<file path="src/rtl/counters_pkg.sv">
// Shared encodings for the counter/timer blocks.
// No logic; types and constants only.
// No flow control.
package counters_pkg;

  // Counting behaviour at the range bounds; the spare code behaves as wrap.
  typedef enum logic [1:0] {
    MODE_WRAP   = 2'b00,
    MODE_SAT    = 2'b01,
    MODE_BOUNCE = 2'b10,
    MODE_RSVD   = 2'b11
  } mode_e;

endpackage

</file>
<file path="src/rtl/tick_prescaler.sv">
// Clock-enable prescaler: one-cycle step strobe every PRESCALE enabled clk cycles.
// step is combinational from the registered phase counter (same-cycle).
// en=0 freezes the phase; clr restarts the phase at 0 and wins over en.
module tick_prescaler #(
  parameter int PRESCALE = 100000000,
  parameter int PS_WIDTH = 32
) (
  input  logic clk,
  input  logic reset,
  input  logic en,
  input  logic clr,
  output logic step
);

  localparam logic [PS_WIDTH-1:0] PS_LAST = PS_WIDTH'(PRESCALE - 1);

  logic [PS_WIDTH-1:0] ps_cnt;

  // Phase counter: runs 0..PRESCALE-1 while enabled, restarts on clr.
  always_ff @(posedge clk or negedge reset) begin
    if (!reset) begin
      ps_cnt <= '0;
    end else if (clr) begin
      ps_cnt <= '0;
    end else if (en) begin
      if (ps_cnt == PS_LAST) begin
        ps_cnt <= '0;
      end else begin
        ps_cnt <= ps_cnt + PS_WIDTH'(1);
      end
    end
  end

  // With PRESCALE=1 the phase stays at 0 == PS_LAST, so every enabled cycle steps.
  assign step = en & (ps_cnt == PS_LAST);

endmodule

</file>
<file path="src/rtl/prescaled_updown_counter.sv">
// Bounded up/down counter stepping once per PRESCALE clk cycles (wrap/saturate/bounce).
// cnt, tick and tc update on the edge a step is taken: 1 clk after the step cycle.
// No backpressure; cnt_en=0 freezes the prescaler and the count, load acts regardless.
module prescaled_updown_counter
  import counters_pkg::*;
#(
  parameter int WIDTH     = 6,
  parameter int PRESCALE  = 100000000,
  parameter int PS_WIDTH  = 32,
  parameter int RESET_VAL = 1
) (
  input  logic             clk,
  input  logic             reset,
  input  logic             cnt_en,
  input  logic             up_dn,
  input  logic [1:0]       mode,
  input  logic [WIDTH-1:0] min_val,
  input  logic [WIDTH-1:0] max_val,
  input  logic             load,
  input  logic [WIDTH-1:0] load_val,
  output logic [WIDTH-1:0] cnt,
  output logic             tick,
  output logic             tc,
  output logic             dir
);

  localparam logic [WIDTH-1:0] ONE = WIDTH'(1);

  mode_e            mode_q;
  logic             step;
  logic             dir_r;
  logic             is_bounce;
  logic             go_up;
  logic             at_upper;
  logic             at_lower;
  logic             at_bound;
  logic             range_bad;
  logic             range_single;
  logic [WIDTH-1:0] cnt_inc;
  logic [WIDTH-1:0] cnt_dec;
  logic [WIDTH-1:0] cnt_nxt;
  logic             dir_nxt;
  logic             tick_nxt;
  logic             tc_nxt;

  // A load restarts the prescaler phase so the next step is a full period away.
  tick_prescaler #(
    .PRESCALE (PRESCALE),
    .PS_WIDTH (PS_WIDTH)
  ) u_prescaler (
    .clk   (clk),
    .reset (reset),
    .en    (cnt_en),
    .clr   (load),
    .step  (step)
  );

  assign mode_q    = mode_e'(mode);
  assign is_bounce = (mode_q == MODE_BOUNCE);

  // In bounce mode the stored direction drives; otherwise the up_dn pin does.
  assign go_up = is_bounce ? dir_r : up_dn;
  assign dir   = go_up;

  // Inclusive comparisons also catch a count left outside a freshly narrowed range.
  assign at_upper = (cnt >= max_val);
  assign at_lower = (cnt <= min_val);
  assign at_bound = go_up ? at_upper : at_lower;

  assign range_bad    = (min_val > max_val);
  assign range_single = (min_val == max_val);

  // +-1 is only selected when the bound test failed, so neither can overflow.
  assign cnt_inc = cnt + ONE;
  assign cnt_dec = cnt - ONE;

  // Next-state mux: load beats step beats hold; tick/tc are single-cycle pulses.
  always_comb begin
    cnt_nxt  = cnt;
    dir_nxt  = dir_r;
    tick_nxt = 1'b0;
    tc_nxt   = 1'b0;
    if (load) begin
      cnt_nxt = load_val;
    end else if (step) begin
      tick_nxt = 1'b1;
      if (range_bad) begin
        // Inverted bounds: count freezes but the step is still reported.
        cnt_nxt = cnt;
      end else begin
        unique case (mode_q)
          MODE_BOUNCE: begin
            if (range_single) begin
              cnt_nxt = min_val;
              dir_nxt = ~dir_r;
              tc_nxt  = 1'b1;
            end else if (dir_r) begin
              if (at_upper) begin
                cnt_nxt = max_val - ONE;
                dir_nxt = 1'b0;
                tc_nxt  = 1'b1;
              end else begin
                cnt_nxt = cnt_inc;
              end
            end else begin
              if (at_lower) begin
                cnt_nxt = min_val + ONE;
                dir_nxt = 1'b1;
                tc_nxt  = 1'b1;
              end else begin
                cnt_nxt = cnt_dec;
              end
            end
          end
          MODE_SAT: begin
            if (at_bound) begin
              cnt_nxt = go_up ? max_val : min_val;
              tc_nxt  = 1'b1;
            end else begin
              cnt_nxt = go_up ? cnt_inc : cnt_dec;
            end
          end
          MODE_WRAP, MODE_RSVD: begin
            if (at_bound) begin
              cnt_nxt = go_up ? min_val : max_val;
              tc_nxt  = 1'b1;
            end else begin
              cnt_nxt = go_up ? cnt_inc : cnt_dec;
            end
          end
          default: begin
            cnt_nxt = cnt;
          end
        endcase
      end
    end
  end

  // Counter, bounce direction and strobe registers.
  always_ff @(posedge clk or negedge reset) begin
    if (!reset) begin
      cnt   <= WIDTH'(RESET_VAL);
      dir_r <= 1'b1;
      tick  <= 1'b0;
      tc    <= 1'b0;
    end else begin
      cnt   <= cnt_nxt;
      dir_r <= dir_nxt;
      tick  <= tick_nxt;
      tc    <= tc_nxt;
    end
  end

endmodule
</file>
<file path="config.mk">
export PLATFORM = asap7
export DESIGN_NAME = prescaled_updown_counter
export DESIGN_NICKNAME = d
export VERILOG_FILES = /design/src/rtl/counters_pkg.sv /design/src/rtl/tick_prescaler.sv /design/src/rtl/prescaled_updown_counter.sv
export SDC_FILE = /design/constraint.sdc
export NUM_CORES = 1
export LEC_CHECK = 0
export BUFFER_PORTS_ARGS = -buffer_cell BUFx4_ASAP7_75t_R
export CAP_MARGIN = 0
export CORE_MARGIN = 1.2
export CORE_UTILIZATION = 35
export CORNER = BC
export CTS_BUF_LIST = BUFx16f_ASAP7_75t_R
export CTS_CLUSTER_DIAMETER = 20
export DETAILED_ROUTE_END_ITERATION = 16
export SLEW_MARGIN = 10
export SYNTH_ARGS = -nofsm -noshare
export SYNTH_HDL_FRONTEND = slang
export SYNTH_HIERARCHICAL = 1
export SYNTH_MINIMUM_KEEP_SIZE = 0
export SYNTH_SLANG_ARGS = --single-unit
</file>
<file path="constraint.sdc">
# times in ps, capacitances in fF
create_clock -name clk -period 234 [get_ports clk]
set_input_delay 11.7 -clock clk [delete_from_list [all_inputs] [get_ports clk]]
set_output_delay 11.7 -clock clk [all_outputs]
set_load 0.5 [all_outputs]
</file>
==> results.yml, run 1 <==
run_status:
  status: "complete, but fails checks"
  violations: "setup timing"
placement:
  dp_hpwl_um: 1118
  dp_slack_ps: -13.76
  portBuffers: 33
  dpl_cell_area_um2: 71.12
  place_inst: 669
  gp_congestion: 0.5736
drt:
  drc: 0
  drtAntennaViolNets: 0
  via_per_inst: 6.908
  route.vias.total: 4732
  totalWireLength_um: 1410
  first_pass_iters: 4
  drt_iter0_drc: 83
  routedWlPerCell_um: 2.058
synthesis:
  synthArstFlopShare: 1.000
  syn_area_um2: 58.86
  ys_types: 44
  synth_top_area_frac: 0.2641
  ys.flop_type: "DFFASRHQNx1"
  synth-seq-cells: 41
  yosys-top-cells-area: "DFFASRHQNx1 (26%), AND2x2 (6.5%), XOR2x2 (5.7%)"
  seq_area_frac_synth: 0.2641
  syn_inst: 455
  synth_top_area_cell: "DFFASRHQNx1"
  avgSynthCellArea_um2: 0.1294
  ys_warn_count: 33
finish:
  layoutNonFillerInstCount: 685
  drive_above_1_share: 0.4653
  diodes: 0
  fin_area_um2: 73.69
  area_delta_synth_final_pct: 25.19
  final_net_count: 615
  utilization: 0.4499
floorplan:
  die-area_um2: 236.2
  core-area_um2: 163.8
  die_w_um: 15.37
  die_h_um: 15.37
  io_pins: 34
  start_util: 0.3594
  fp-row-count: 47
pwr:
  ir_drop_mv: 4.306
  p_leak_nw: 47.59
  p_per_area_nw_per_um2: 10610
  power_uw: 782.2
timing:
  tightest_slew_ps: 88.07
  relSlewSlack: 0.7248
  setup_slack_ps: -13.34
  rsz0062_at_grt: "true"
  finalCritPeriodShare: 1.057
  min_period_ps: 247.3
  finalClockSkew_ps: 1.926
  clock.fmax_ghz: 4.043
  setup_violations: 8
  slew_viol_final: 0
  hold_violations: 0
critical_path:
  path_max_fanout: 4
  startpoint_type: "flop"
  end_kind: "flop"
  worst_ep_arrival_time_ps: 265
  r2r-start: "u_prescaler/ps_cnt[25]"
  rr_worst_depth: 10
  cpMostUsedCell: "AND4x1"
  cp_top_family: "simple AND/OR/NAND/NOR gates"
  path_depth: 10
  cp.required_ps: 251
  cp_cell_sequence: "AND4x1 > AND5x1 > AND4x1 > AND2x2 > INVx1 > OR4x1 > BUFx6f > AOI21x1 > AO21x1 > OA31x2"
  reg2reg_slack_ps: -13
  cp_slowest_cell: "DFFASRHQNx1"
  critPathBufInv: 2
  worst_path_largest_cell_delay_ps: 42
  r2r_end: "cnt[3]"
  path_class: "flop to flop"
global_routing:
  overflow: 0
  grt_pass1_vias: 4436
  grt_max_degree: 42
  grt_first_pass_wirelength_um: 2217
  gr-usage-all-layers: 0.07351
clock_network:
  clkTransAtPathRegs_ps: 9
  clockRootBuffer: "BUFx16f"
  numCtsBuffers: 5
  clockBufferDepth: 2
  clkLatencyLatePin_ps: 32
  cts_sinks: 41
  cts_tree: "built"
  h-tree-depth: 2
job:
  maxCapViolCount: 0
hold_path:
  min_path_type: "input port to asynchronous set/reset pin"
[synthesized netlist by cell type, types with 16 or more instances]
| library cell | n |
|---|---|
| OR4x1 | 31 |
| DFFASRHQNx1 | 41 |
| XNOR2x2 | 19 |
| NAND2x1 | 19 |
| OR3x1 | 25 |
| XOR2x2 | 21 |
| AO21x1 | 29 |
| INVx1 | 32 |
| AND2x2 | 44 |
| AND3x1 | 17 |
| NOR2x1 | 16 |
[power breakdown]
group          internal (mW)  total (mW)  switching, mW
logic                  0.160       0.304          0.145
clock network          0.200       0.311          0.111
registers              0.162       0.167        0.00539
total                  0.521       0.782          0.261
[state kept, by name (all words and copies together), names as in the netlist]
name / count
dir_r: 1
u_prescaler/ps_cnt: 32
tc: 1
cnt: 6
tick: 1
[kinds of logic after synthesis]
family | count (synthesis) | synth area share
compound gates | 106 | 0.2160
xor+xnor | 46 | 0.1268
fa+ha+maj | 3 | 0.006688
buf+inv | 60 | 0.06911
flops | 41 | 0.2641
other cells | 2 | 0.001486
simple gates | 197 | 0.3158
[worst max path at each step]
stage	start	to	slack (ps)
floorplan	u_prescaler/ps_cnt[19]	dir_r	-24
global placement	u_prescaler/ps_cnt[20]	cnt[1]	-10
detailed placement	u_prescaler/ps_cnt[30]	cnt[1]	-14
CTS	u_prescaler/ps_cnt[30]	cnt[3]	-12
global route	u_prescaler/ps_cnt[25]	cnt[3]	-19
finish	u_prescaler/ps_cnt[25]	cnt[3]	-13
[cell type report]
type / count / area, um2
Fill cell: 863 / 90.09
Multi-Input combinational cell: 352 / 39.32
Sequential cell: 41 / 15.54
Timing Repair Buffer: 116 / 10.96
Tap cell: 94 / 2.741
Tie cell: 41 / 1.793
Clock buffer: 5 / 1.604
Inverter: 33 / 1.516
Clock inverter: 3 / 0.2041
[placed cells by master (no fill, tap or decap), types with 12 or more instances in the layout]
cell type     n
OR4x1        31
BUFx4        33
NOR2x1       15
BUFx3        73
DFFASRHQNx1  41
OR2x2        13
TIEHIx1      41
AO21x1       29
OA211x2      14
OAI21x1      12
NAND2x1      19
OR3x1        24
AND2x2       44
AND3x1       17
XOR2x2       21
XNOR2x2      19
INVx1        31
[metal layers]
metal  wire (um)  track usage
M2           537       0.1591
M3           769       0.1667
M4            82      0.01306
M5            22      0.01238
M6             0            0
M7             0            0
[repair_timing]
| item | 4_1_cts | 5_1_grt |
|---|---|---|
| endpoints found under the hold margin | 41 | 0 |
| resized for setup | 2 | 1 |
| hold buffers | 3 | 0 |
| setup buffers | 1 | 4 |
| pin swaps | 7 | 1 |
| setup endpoints to repair | 8 | 10 |
[stage by stage]
stage	hold WS [ps]	TNS (ps)
final	0.6356	-74.96
after global placement	27.81	-49.03
after global routing	2.217	-115.4
after CTS	5.165	-61.75
after detailed placement	27.15	-73.23
after floorplan	-14.09	-124.3
Note: power is estimated with default switching activity, not from simulation.
==> run 2, diff against run 1 <==
Settings changed: ABC_AREA from default to 1.
==> run 2 against run 1 <==
Net effect: core utilization decreased by 2.0 points; sequential share of layout area decreased by 3.1 points; total power increased by 26%; combinational power increased by 57%; first-iteration DRC count increased by 36%; setup slack improved by 12 ps; synthesized cell count increased by 35%; critical path depth increased by 2; die area increased by 19%; the run still ends with setup timing unresolved; largest power group is now combinational logic; area after synthesis increased by 23%; largest cell class unchanged; cell area increased by 17%.
==> results.yml, run 2 <==
timing:
  finalClockSkew_ps: 2.127
  min_period_ps: 235.6
  hold_violations: 0
  rsz0062_at_grt: "true"
  tightest_slew_ps: 94.36
  relSlewSlack: 0.7051
  clock.fmax_ghz: 4.245
  setup_slack_ps: -1.569
  slew_viol_final: 0
  finalCritPeriodShare: 1.007
  setup_violations: 4
synthesis:
  ys.flop_type: "DFFASRHQNx1"
  syn_area_um2: 72.54
  synth_top_area_cell: "DFFASRHQNx1"
  synthArstFlopShare: 1.000
  ys_warn_count: 33
  synth_most_common_cell: "NAND2x1"
  synth-seq-cells: 41
  avgSynthCellArea_um2: 0.1185
  synth_commonest_cells: "NAND2x1 (112), NOR2x1 (85), INVx1 (59)"
  yosys-top-cells-area: "DFFASRHQNx1 (21%), NAND2x1 (14%), NOR2x1 (10%)"
  ys_types: 37
  seq_area_frac_synth: 0.2143
  syn_inst: 612
  synth_top_area_frac: 0.2143
pwr:
  power_switching_uw: 397.7
  share_comb_of_total_power: 0.484
  swShare: 0.4046
  p_clk_frac: 0.328
  pwr-share-seq: 0.187
  ir_drop_mv: 4.294
  p_per_area_nw_per_um2: 11380
  p_leak_nw: 51.11
  cellInternalPower_uw: 585.2
  power_uw: 983.0
finish:
  drive_above_1_share: 0.3098
  diodes: 0
  largest-register: "u_prescaler/ps_cnt"
  multi_input_comb_area_um2: 51.06
  num-fill-cells: 1044
  final_cell_mix: "NAND2x1 (111), NOR2x1 (84), BUFx3 (64)"
  final_net_count: 760
  final_common_cell: "NAND2x1"
  regArea_um2: 15.54
  largestRegisters: "u_prescaler/ps_cnt: 32 flops, cnt: 6 flops"
  largest_reg_flops: 32
  layoutNonFillerInstCount: 840
  area_delta_synth_final_pct: 19.14
floorplan:
  die-area_um2: 282.1
  start_util: 0.3610
  core-area_um2: 200.9
  die_h_um: 16.80
  fp-row-count: 52
  io_pins: 34
  die_w_um: 16.80
job:
  maxCapViolCount: 0
critical_path:
  path_max_fanout: 7
  cp.required_ps: 252
  end_kind: "flop"
  startpoint_type: "flop"
  cpMostUsedCell: "OAI21x1"
  worst_path_largest_cell_delay_ps: 52
  cp_cell_sequence: "BUFx6f > XOR2x2 > NAND2x1 > NOR3x1 > OAI21x1 > NOR2x2 > NOR2x2 > BUFx3 > AOI21x1 > OAI21x1 > NOR2x1 > OAI21x1"
  path_class: "flop to flop"
  reg2reg_slack_ps: -2
  worst_ep_arrival_time_ps: 253
  cp_slowest_cell: "DFFASRHQNx1"
clock_network:
  h-tree-depth: 2
  clockRootBuffer: "BUFx16f"
  clockBufferDepth: 2
  clkTransAtPathRegs_ps: 9
  cts_sinks: 41
  clkLatencyLatePin_ps: 32
  numCtsBuffers: 5
  cts_tree: "built"
hold_path:
  min_path_type: "input port to asynchronous set/reset pin"
global_routing:
  overflow: 0
  grt_pass1_vias: 5230
  grt_first_pass_wirelength_um: 2587
  grt_max_degree: 42
  gr-usage-all-layers: 0.07054
drt:
  drtAntennaViolNets: 0
  route.vias.total: 5460
  drc: 0
  via_per_inst: 6.500
  first_pass_iters: 4
  drt_iter0_drc: 113
  routedWlPerCell_um: 1.910
  totalWireLength_um: 1604
placement:
  dp_hpwl_um: 1324
  gp_congestion: 0.5864
  portBuffers: 33
  place_inst: 812
run_status:
  violations: "setup timing"
  status: "complete, but fails checks"
## run 2: layout make-up
type,instances,share of cell area
tie,41,0.02075
multi-input combinational,473,0.5909
clock inverter,3,0.002868
tap,104,0.03509
clock buffer,5,0.01856
timing repair buffer,109,0.1186
inverter,64,0.03341
sequential,41,0.1799
## run 2: metrics by stage
step	cell area [um2]	setup WS (ps)	hold WS [ps]	util	TNS (ps)
2_1_floorplan	74.24	-1.463	-14.09	-	-2.926
3_3_place_gp	82.57	-0.5636	28.86	0.4110	-0.5636
3_5_place_dp	82.57	-2.724	28.69	0.4110	-9.569
4_1_cts	85.69	-0.4532	6.008	0.4265	-0.7352
5_1_grt	86.42	-9.539	7.701	0.4301	-58.78
6_report	86.42	-1.569	4.132	0.4301	-5.009
## run 2: path summary, 6_finish.rpt
path / from / end / cells past startpoint
min reg2reg: u_prescaler/ps_cnt[4] / u_prescaler/ps_cnt[4] / 1
min: reset / u_prescaler/ps_cnt[25] / 2
min in group clk: load / u_prescaler/ps_cnt[11] / 2
max: cnt[3] / cnt[0] / 12
max in group asynchronous: reset / dir_r / 2
max reg2reg: cnt[3] / cnt[0] / 12
## run 2: metal layers
layer | routed length [um] | share of wire | vias up | track usage
M2 | 629 | 0.39 | 3081 | 0.1578
M6 | 0 | 0 | 0 | 0
M1 | - | - | 2162 | -
M4 | 90 | 0.056 | 26 | 0.01109
M7 | 0 | 0 | - | 0
M3 | 855 | 0.53 | 191 | 0.1565
M5 | 28 | 0.017 | 0 | 0.01265
## run 2: power groups by stage
stage / logic [mW] / clock network [mW] / registers [mW]
final: 0.476 / 0.323 / 0.184
after global routing: 0.497 / 0.332 / 0.185
after CTS: 0.464 / 0.326 / 0.184
after detailed placement: 0.443 / 0 / 0.189
after global placement: 0.440 / 0 / 0.188
after floorplan: 0.370 / 0 / 0.184
## run 2: kinds of logic (layout without fill, tap and decap cells)
kind of cell             count (synthesis)  count (layout)  share of synthesized area
AO/OA/AOI/OAI                          139             139                     0.2209
AND/OR/NAND/NOR                        298             298                     0.4024
adder cells (fa/ha/maj)                  2               2                   0.003618
other                                    2              41                   0.001206
XOR/XNOR                                34              34                    0.07538
flip-flops                              41              41                     0.2143
buffers and inverters                   96             181                    0.08221
## run 2: worst max-delay path, delay by kind of cell, from the launching register on
family	cells	cell delay, ps
AO/OA/AOI/OAI	4	42
XOR/XNOR	1	21
buffers and inverters	2	40
flip-flops	1	52
AND/OR/NAND/NOR	5	62
## run 2: repair_timing
item	4_1_cts	5_1_grt
pin swaps	7	4
hold endpoints to repair	44	0
hold buffers	6	0
setup buffers	7	7
setup endpoints to repair	6	8
gates resized for setup	3	1
